### src/rtl/counter_preset_down.sv
// counter_preset_down: presettable synchronous down-counter / interval timer.
// Loads a preset (also kept as the reload value). It decrements on qualified
// count_en ticks while in RUN. A one-cycle borrow_out pulse marks each
// underflow. The counter then either reloads and keeps running (auto_reload=1)
// or parks at 0 in DONE (one-shot).
// Optional build macro COUNTER_PRESET_DOWN_UNDERFLOW_CNT_EN adds a saturating
// underflow_cnt output that counts borrow pulses and is cleared by load.
module counter_preset_down #(
  parameter int WIDTH = 4
) (
  input  logic             clk,
  input  logic             rst_n,
  input  logic             load,
  input  logic [WIDTH-1:0] data_preset,
  input  logic             start,
  input  logic             stop,
  input  logic             count_en,
  input  logic             auto_reload,
  output logic [WIDTH-1:0] counter_out,
  output logic             borrow_out,
  output logic             busy,
  output logic             done
`ifdef COUNTER_PRESET_DOWN_UNDERFLOW_CNT_EN
  ,
  output logic [WIDTH-1:0] underflow_cnt
`endif
);

  // Encoding 2'b11 is illegal and is steered back to IDLE.
  typedef enum logic [1:0] {
    ST_IDLE = 2'b00,
    ST_RUN  = 2'b01,
    ST_DONE = 2'b10
  } state_e;

  state_e           state_q, state_d;
  logic [WIDTH-1:0] cnt_q, cnt_d;
  logic [WIDTH-1:0] reload_q, reload_d;
  logic             borrow_q, borrow_d;

  // State and datapath registers; async reset clears everything, including the reload value.
  always_ff @(posedge clk or negedge rst_n) begin
    if (!rst_n) begin
      state_q  <= ST_IDLE;
      cnt_q    <= '0;
      reload_q <= '0;
      borrow_q <= 1'b0;
    end else begin
      state_q  <= state_d;
      cnt_q    <= cnt_d;
      reload_q <= reload_d;
      borrow_q <= borrow_d;
    end
  end

  // Next-state and datapath logic; priority is load > stop > start > count_en.
  always_comb begin
    state_d  = state_q;
    cnt_d    = cnt_q;
    reload_d = reload_q;
    borrow_d = 1'b0;
    if (load) begin
      // A load overrides everything, including an underflow in the same cycle.
      cnt_d    = data_preset;
      reload_d = data_preset;
      state_d  = ST_IDLE;
    end else begin
      unique case (state_q)
        ST_IDLE: begin
          if (stop) begin
            state_d = ST_IDLE;
          end else if (start) begin
            // Starting from zero expires immediately without a borrow.
            state_d = (cnt_q != '0) ? ST_RUN : ST_DONE;
          end
        end
        ST_RUN: begin
          if (stop) begin
            // Stop beats an underflow: no borrow, and the counter holds.
            state_d = ST_IDLE;
          end else if (count_en) begin
            if (cnt_q != '0) begin
              cnt_d = cnt_q - WIDTH'(1);
            end else begin
              // Underflow never wraps to all-ones: reload or park at zero.
              borrow_d = 1'b1;
              if (auto_reload) begin
                cnt_d = reload_q;
              end else begin
                state_d = ST_DONE;
              end
            end
          end
        end
        ST_DONE: begin
          if (stop) begin
            state_d = ST_IDLE;
          end else if (start) begin
            cnt_d   = reload_q;
            state_d = ST_RUN;
          end
        end
        default: begin
          state_d = ST_IDLE;
        end
      endcase
    end
  end

  assign counter_out = cnt_q;
  assign borrow_out  = borrow_q;
  assign busy        = (state_q == ST_RUN);
  assign done        = (state_q == ST_DONE);

`ifdef COUNTER_PRESET_DOWN_UNDERFLOW_CNT_EN
  logic [WIDTH-1:0] uf_q, uf_d;

  // Underflow tally: bumps together with each borrow pulse, saturates, and is cleared by load.
  always_comb begin
    uf_d = uf_q;
    if (load) begin
      uf_d = '0;
    end else if (borrow_d && (uf_q != '1)) begin
      uf_d = uf_q + WIDTH'(1);
    end
  end

  // Underflow tally register.
  always_ff @(posedge clk or negedge rst_n) begin
    if (!rst_n) begin
      uf_q <= '0;
    end else begin
      uf_q <= uf_d;
    end
  end

  assign underflow_cnt = uf_q;
`endif

endmodule

### config.mk
export PLATFORM = asap7
export DESIGN_NAME = counter_preset_down
export DESIGN_NICKNAME = d
export VERILOG_FILES = /design/src/rtl/counter_preset_down.sv
export SDC_FILE = /design/constraint.sdc
export NUM_CORES = 1
export LEC_CHECK = 0
export BUFFER_PORTS_ARGS = -buffer_cell BUFx2_ASAP7_75t_R
export CAP_MARGIN = 20
export CORE_AREA = 1 1 5.7 5.9
export CORNER = BC
export DETAILED_ROUTE_END_ITERATION = 8
export DIE_AREA = 0 0 6.7 6.9
export GPL_TIMING_DRIVEN = 0
export HOLD_SLACK_MARGIN = 8.0
export PLACE_DENSITY_LB_ADDON = 0.08
export SYNTH_ARGS = -nofsm -noshare
export SYNTH_HDL_FRONTEND = slang
export SYNTH_SLANG_ARGS = --single-unit
### constraint.sdc
# times in ps, capacitances in fF
create_clock -name clk -period 220 [get_ports clk]
set_input_delay 44 -clock clk [delete_from_list [all_inputs] [get_ports clk]]
set_output_delay 44 -clock clk [all_outputs]
set_load 1 [all_outputs]
==> flow_summary.toml, run 1 <==
[power_and_ir_drop]
p_leak_nw = 6.92
seqPwrFrac = 0.384
switching_share = 0.345
intPower_uw = 135
pwr-share-comb = 0.375
power_switching_uw = 71.0
finalPower_uw = 206
power_density_mw_per_mm2 = 14400
pwr-share-clk = 0.241
peakVddDrop_uv = 5780

[timing]
final.period_utilization = 0.935
fin_skew_ps = 1.76
timing.final.setup_violations = 0
period_minus_slack_ps = 206
hold_violations = 0
fmax_mhz = 4860
worst_pin_slew_ps = 50.6
slew_headroom = 0.842
fin_tns_setup_ps = 0
slew_viol_final = 0
rsz0062_at_grt = "false"

[routing]
dr_wl_m4_um = 18
m3_length_um = 90
via_count = 841
wl_per_cell_um = 1.31
m2Wirelength_um = 77
dr.pass1.iters = 3
post-route-drc-count = 0
drt_wl_total_um = 198
routed_via_density = 5.57
ant_nets = 0
drt_iter0_drc = 24

[critical_path]
endpoint_kind = "register"
required_ps = 247
cp-startpoint = "counter_out[0]"
reg2reg_to = "counter_out[0]"
reg2reg_depth = 6
r2r_setup_slack_ps = 14
endpoint = "counter_out[0]"
reg2reg_from = "counter_out[0]"
worstPathArrival_ps = 233
path_class = "reg -> reg"
critPathMaxFanout = 7
cp-start-kind = "register"

[clock_tree]
clkSlewWorstSetupHoldPaths_ps = 16
cts_root_buf = "BUFx2"
cts_sinks = 11
clock_latency_ps = 29
postCtsSetupBuffers = 0
cts.path.max_buffers = 2
post_cts_resized = 0
numCtsBuffers = 3
holdBufCountCts = 0
cts_tree = "done"
htreeDepth = 1

[layout]
num_antenna_cells = 0
final_nets = 129
drive_above_1_share = 0.376
fillCellCount = 123
syn2layout_area_growth_pct = 25.4

[synthesis]
synthAdderAreaFrac = 0
synth_top_area_cell = "DFFASRHQNx1"
ys_types = 27
synth-compound-area-share = 0.282
netlist_area_um2 = 11.4
synthCells = 87
yosys-top-cells-area = "DFFASRHQNx1, INVx1, NAND2x1"
yosys_warnings = 1
yosys.area_share.simple = 0.208
ys_seq_elements = 11
synth_top_area_frac = 0.367
synth_comb_area_leader = "compound AO/OA/AOI/OAI gates"
synth_xor_area_frac = 0.0423
syn_area_per_cell_um2 = 0.131
seq_area_frac_synth = 0.367

[job]
drv_cap = 0

[floorplanning]
coreArea_um2 = 21.3
row_count = 17
die_w_um = 6.70
initial_core_util = 0.533
dieArea_um2 = 46.2
dieHeight_um = 6.90
ios = 18

[global_route]
grt_pass1_vias = 836
grt_max_degree = 12
grt_overflow = 0
grtUsageTotal = 0.0581
grt_pass1_wl_um = 351

[worst_hold_path]
hold_path_class = "in -> async"

[place]
io_buffers = 16
gp_congestion = 0.483
hpwl_um = 155

[status]
status = "completed"
[per-stage QoR]
step / setup slack, ps / hold WS, ps / utilization / std cells / cell area, um^2
after floorplan: 23.7 / 27.1 / - / 97 / 11.8
after global placement: 17.0 / 37.4 / 0.655 / 147 / 14.0
after detailed placement: 16.3 / 38.4 / 0.655 / 147 / 14.0
after CTS: 15.2 / 14.2 / 0.669 / 151 / 14.3
after global routing: 10.6 / 13.6 / 0.669 / 151 / 14.3
final: 14.4 / 13.9 / 0.669 / 151 / 14.3
[metal layers]
metal,up-vias,track usage,part of all wire
M2,442,0.135,0.39
M6,0,0,0
M1,343,-,-
M7,-,0,0
M3,42,0.104,0.45
M5,0,0.0261,0.056
M4,14,0.0227,0.091
[worst min path at each step]
stage	start	to	slack, ps	cells after the start
after floorplan	rst_n	borrow_out	27	0
after global placement	reload_q[2]	reload_q[2]	37	1
after detailed placement	reload_q[2]	reload_q[2]	38	1
after CTS	rst_n	state_q[1]	14	1
after global routing	rst_n	state_q[1]	14	1
final	rst_n	state_q[1]	14	1
[cell families (layout without fill, tap and decap cells)]
logic type	Yosys count	after routing
compound gates	26	26
xor+xnor	3	3
buf+inv	20	40
flops	11	11
other cells	1	11
simple gates	26	26
[layout make-up]
| cell class | count | area (um^2) | area share |
|---|---|---|---|
| flip-flops and latches | 11 | 4.17 | 0.292 |
| inverters | 15 | 0.671 | 0.0470 |
| tie cells | 11 | 0.481 | 0.0337 |
| multi-input cells | 55 | 6.05 | 0.424 |
| clock buffers | 4 | 0.292 | 0.0204 |
| well taps | 34 | 0.991 | 0.0695 |
| repair buffers | 16 | 1.17 | 0.0818 |
| plain buffers | 5 | 0.437 | 0.0307 |
[sequential cells by signal, indices dropped and copies added, names as in the netlist]
register	count
state_q	2
borrow_out	1
reload_q	4
counter_out	4
[cell usage in the layout, fill, tap and decap left out]
cell / synthesis / final
BUFx2: 4 / 24
INVx1: 14 / 14
DFFASRHQNx1: 11 / 11
TIEHIx1: 1 / 11
NAND2x1: 7 / 7
NOR2x1: 5 / 5
AND3x1: 5 / 5
OA21x2: 4 / 4
AO21x1: 4 / 4
AND2x2: 3 / 3
OR3x1: 3 / 3
OA211x2: 3 / 3
AO221x1: 3 / 3
AOI21x1: 3 / 3
OAI21x1: 3 / 3
AOI211x1: 2 / 2
XNOR2x2: 2 / 2
INVx2: 1 / 1
AND4x2: 1 / 1
BUFx6f: 1 / 1
OR2x4: 1 / 1
AO31x2: 1 / 1
AO22x1: 1 / 1
XOR2x2: 1 / 1
OR5x1: 1 / 1
AO33x2: 1 / 1
AO21x2: 1 / 1
[synthesized netlist by cell type, drive strengths merged]
master	n
AO31	1
NAND2	7
AND3	5
AOI21	3
OA21	4
AND4	1
AO33	1
AND2	3
OR5	1
XOR2	1
BUF	5
OR3	3
AO221	3
OR2	1
DFFASRHQN	11
AOI211	2
INV	15
AO21	5
OA211	3
XNOR2	2
OAI21	3
TIEHI	1
AO22	1
NOR2	5
[power by group through the flow]
stage	sequential (mW)	clock (mW)	combinational [mW]
finish	0.0790	0.0496	0.0773
floorplan	0.0791	0	0.0610
detailed placement	0.0805	0	0.0774
CTS	0.0790	0.0507	0.0775
global placement	0.0804	0	0.0766
global route	0.0797	0.0534	0.0808
[worst max-delay path, stage by stage, from the launching register on]
cell and delay (ps):
DFFASRHQNx1 59, AND4x2 22, BUFx6f 14, OA211x2 30
OR5x1 31, AO33x2 27, AO21x2 18
No activity file was read; power rests on OpenSTA's default activity.
==> run 2: changes to the inputs <==
==> constraint.sdc (replaced) <==
# times in ps, capacitances in fF
create_clock -name clk -period 220 [get_ports clk]
set_input_delay 33 -clock clk [delete_from_list [all_inputs] [get_ports clk]]
set_output_delay 33 -clock clk [all_outputs]
set_load 1 [all_outputs]
==> flow_summary.toml, run 2 (synthesis results as in run 1) <==
[status]
status = "completed"

[routing]
drt_wl_total_um = 199
post-route-drc-count = 0
routed_via_density = 5.61
m2Wirelength_um = 77
ant_nets = 0
m3_length_um = 90
dr.pass1.iters = 3
via_count = 852
drt_iter0_drc = 30
dr_wl_m4_um = 18
wl_per_cell_um = 1.31

[global_route]
grtUsageTotal = 0.0583
grt_max_degree = 12
grt_pass1_vias = 845
grt_overflow = 0
grt_pass1_wl_um = 352

[place]
gp_congestion = 0.483
io_buffers = 16
hpwl_um = 155
placed_cells = 147

[critical_path]
cp_num_cells = 6
cp_slowest_cell = "DFFASRHQNx1"
reg2reg_depth = 6
critPathTopFamily = "compound AO/OA/AOI/OAI gates"
r2r_setup_slack_ps = 14
reg2reg_from = "counter_out[0]"
path_class = "reg -> reg"
reg2reg_to = "counter_out[0]"
crit_chain = "AND4x2, BUFx6f, OA211x2, OR5x1, AO33x2, AO21x2"
worstPathArrival_ps = 232
cp.buffers_inverters = 1
critPathMaxFanout = 7
required_ps = 247
endpoint_kind = "register"
cp-start-kind = "register"
cpPeakStageDelay_ps = 59

[floorplanning]
row_count = 17
dieArea_um2 = 46.2
dieHeight_um = 6.90
initial_core_util = 0.533
coreArea_um2 = 21.3
ios = 18
die_w_um = 6.70

[worst_hold_path]
holdCritStartpoint = "count_en"
hold_path_class = "in -> reg"
hold_path_end = "borrow_out"
whs_path_depth = 2

[clock_tree]
cts_sinks = 11
cts_tree = "done"
cts.path.max_buffers = 2
numCtsBuffers = 3
cts_root_buf = "BUFx2"
clock_latency_ps = 29
holdBufCountCts = 1
post_cts_resized = 0
clkSlewWorstSetupHoldPaths_ps = 16
htreeDepth = 1
postCtsSetupBuffers = 0

[layout]
drive_above_1_share = 0.381
layout_common_cells = "BUFx2, INVx1, DFFASRHQNx1, TIEHIx1, NAND2x1"
finalNonFillerCells = 152
fillCellCount = 124
mostFrequentLayoutCell = "BUFx2"
final_util = 0.672
syn2layout_area_growth_pct = 26.0
num_antenna_cells = 0
final_nets = 130

[timing]
holdWs_ps = 14.1
timing.final.setup_violations = 0
hold_violations = 0
slew_headroom = 0.842
period_minus_slack_ps = 206
slew_viol_final = 0
rsz0062_at_grt = "false"
fin_tns_setup_ps = 0
final.period_utilization = 0.935
fin_skew_ps = 1.81
fmax_mhz = 4860
worst_pin_slew_ps = 50.6

[power_and_ir_drop]
power_density_mw_per_mm2 = 14400
peakVddDrop_uv = 5780
p_leak_nw = 6.97

[job]
drv_cap = 0
[run 2: power by group]
part	internal (mW)	switching (mW)	leakage (nW)
Sequential	0.0686	0.0104	1.26
Combinational	0.0425	0.0351	5.54
Clock	0.0241	0.0256	0.174
Total	0.135	0.0712	6.97
[run 2: layout make-up]
class	instances	area, um^2	area share
multi-input combinational	55	6.05	0.422
inverter	15	0.671	0.0468
tap	34	0.991	0.0692
buffer	5	0.437	0.0305
clock buffer	4	0.292	0.0203
timing repair buffer	17	1.24	0.0865
tie	11	0.481	0.0336
sequential	11	4.17	0.291
[run 2: worst max-delay path by stage]
stage,start,end,slack [ps]
after floorplan,counter_out[0],counter_out[0],24
after global placement,counter_out[0],counter_out[0],17
after detailed placement,counter_out[0],counter_out[0],16
after CTS,counter_out[0],counter_out[0],15
after global routing,counter_out[0],counter_out[3],11
final,counter_out[0],counter_out[0],14
[run 2: stage by stage]
step / setup WS [ps] / cell area, um^2 / total power [mW]
final: 14.4 / 14.3 / 0.206
after global routing: 10.6 / 14.3 / 0.214
after CTS: 15.2 / 14.3 / 0.208
after detailed placement: 16.3 / 14.0 / 0.158
after global placement: 17.0 / 14.0 / 0.157
after floorplan: 23.7 / 11.8 / 0.140
[run 2: worst register-to-register path, stage delays in order, from the launching register on]
cell and delay (ps):
DFFASRHQNx1 59, AND4x2 23, BUFx6f 15, OA211x2 31
OR5x1 31, AO33x2 27, AO21x2 18
[run 2: layer usage]
| metal | GRT usage | part of all wire | vias to the layer above |
|---|---|---|---|
| M7 | 0 | 0 | - |
| M6 | 0 | 0 | 0 |
| M5 | 0.0280 | 0.060 | 0 |
| M4 | 0.0227 | 0.090 | 14 |
| M3 | 0.102 | 0.45 | 42 |
| M2 | 0.136 | 0.39 | 451 |
| M1 | - | - | 345 |
==> run 3: changes to the inputs <==
--- a/config.mk
+++ b/config.mk
@@ -13,7 +13,7 @@
 export DIE_AREA = 0 0 6.7 6.9
 export GPL_TIMING_DRIVEN = 0
 export HOLD_SLACK_MARGIN = 8.0
-export PLACE_DENSITY_LB_ADDON = 0.08
+export PLACE_DENSITY = 0.78
 export SYNTH_ARGS = -nofsm -noshare
 export SYNTH_HDL_FRONTEND = slang
 export SYNTH_SLANG_ARGS = --single-unit
==> flow_summary.toml, run 3 (synthesis results as in run 1) <==
[status]
status = "completed"

[timing]
holdWs_ps = 13.8
rsz0062_at_grt = "false"
final.period_utilization = 0.934
timing.final.setup_violations = 0
period_minus_slack_ps = 205
slew_headroom = 0.841
fin_tns_setup_ps = 0
slew_viol_final = 0
worst_pin_slew_ps = 50.7
hold_violations = 0
fmax_mhz = 4870
fin_skew_ps = 1.75

[global_route]
grt_pass1_wl_um = 345
grt_pass1_vias = 844
grtUsageTotal = 0.0582
grt_overflow = 0
grt_max_degree = 12

[routing]
m3_length_um = 99
dr_wl_m4_um = 19
post-route-drc-count = 0
drt_wl_total_um = 210
dr.pass1.iters = 3
drt_iter0_drc = 19
via_count = 891
routed_via_density = 5.86
ant_nets = 0
wl_per_cell_um = 1.38
m2Wirelength_um = 77

[critical_path]
worstPathArrival_ps = 233
endpoint = "counter_out[0]"
cp-start-kind = "register"
reg2reg_to = "counter_out[0]"
required_ps = 248
cp-startpoint = "counter_out[0]"
reg2reg_depth = 6
r2r_setup_slack_ps = 15
path_class = "reg -> reg"
reg2reg_from = "counter_out[0]"
critPathMaxFanout = 7
endpoint_kind = "register"

[power_and_ir_drop]
seqPwrFrac = 0.381
power_density_mw_per_mm2 = 14500
pwr-share-comb = 0.375
intPower_uw = 135
switching_share = 0.349
pwr-share-clk = 0.243
power_switching_uw = 72.4
peakVddDrop_uv = 4870
p_leak_nw = 6.97

[layout]
layout_common_cells = "BUFx2, INVx1, DFFASRHQNx1, TIEHIx1, NAND2x1"
mostFrequentLayoutCell = "BUFx2"
multi_input_area_um2 = 6.05
final_util = 0.672
final_nets = 130
fillCellCount = 125
drive_above_1_share = 0.381
finalNonFillerCells = 152
register_area_um2 = 4.17
syn2layout_area_growth_pct = 26.0
num_antenna_cells = 0

[job]
drv_cap = 0

[floorplanning]
ios = 18
dieHeight_um = 6.90
dieArea_um2 = 46.2
coreArea_um2 = 21.3
row_count = 17
die_w_um = 6.70
initial_core_util = 0.533

[clock_tree]
clock_latency_ps = 30
postCtsSetupBuffers = 0
cts_root_buf = "BUFx2"
htreeDepth = 1
clkSlewWorstSetupHoldPaths_ps = 16
cts_tree = "done"
numCtsBuffers = 3
cts.path.max_buffers = 2
cts_sinks = 11

[place]
hpwl_um = 168
gp_congestion = 0.486
placed_cells = 147
io_buffers = 16

[worst_hold_path]
hold_path_class = "in -> async"
[run 3: cell counts in the layout (fill, tap and decap cells not counted)]
No cell type changed its count.
[run 3: metal layers]
layer  share of wire  track usage  vias up
M7                 0            0        -
M6                 0            0        0
M5             0.062       0.0343        0
M4             0.090       0.0246       15
M3              0.47        0.107       52
M2              0.37        0.122      479
M1                 -            -      345
[run 3: power groups by stage]
stage | Combinational [mW] | Sequential, mW | Clock (mW)
after floorplan | 0.0610 | 0.0791 | 0
after global placement | 0.0766 | 0.0803 | 0
after detailed placement | 0.0775 | 0.0805 | 0
after CTS | 0.0781 | 0.0791 | 0.0508
after global routing | 0.0808 | 0.0798 | 0.0526
final | 0.0779 | 0.0791 | 0.0505
[run 3: through the flow]
stage | power (mW) | cell area [um^2] | worst slack (ps)
floorplan | 0.140 | 11.8 | 23.7
global placement | 0.157 | 14.0 | 17.5
detailed placement | 0.158 | 14.0 | 16.1
CTS | 0.208 | 14.3 | 15.1
global route | 0.213 | 14.3 | 8.09
finish | 0.208 | 14.3 | 14.6
[run 3: worst min-delay path by stage]
stage	end	cells after the start
global placement	state_q[1]	1
finish	counter_out[2]	2
CTS	borrow_out	2
global route	borrow_out	2
detailed placement	state_q[1]	1
floorplan	borrow_out	0
[run 3: critical path, stage by stage (launching register included)]
cell	delay [ps]
DFFASRHQNx1	59
AND4x2	22
BUFx6f	14
OA211x2	29
OR5x1	32
AO33x2	28
AO21x2	18
[run 3: timing repair]
item	CTS	global route
endpoints found under the hold margin	11	0
hold buffers	1	0
gates resized for setup	0	0
[run 3: cell type report]
type | count | area share
multi-input cells | 55 | 0.422
repair buffers | 17 | 0.0865
plain buffers | 5 | 0.0305
flip-flops and latches | 11 | 0.291
inverters | 15 | 0.0468
clock buffers | 4 | 0.0203
tie cells | 11 | 0.0336
well taps | 34 | 0.0692
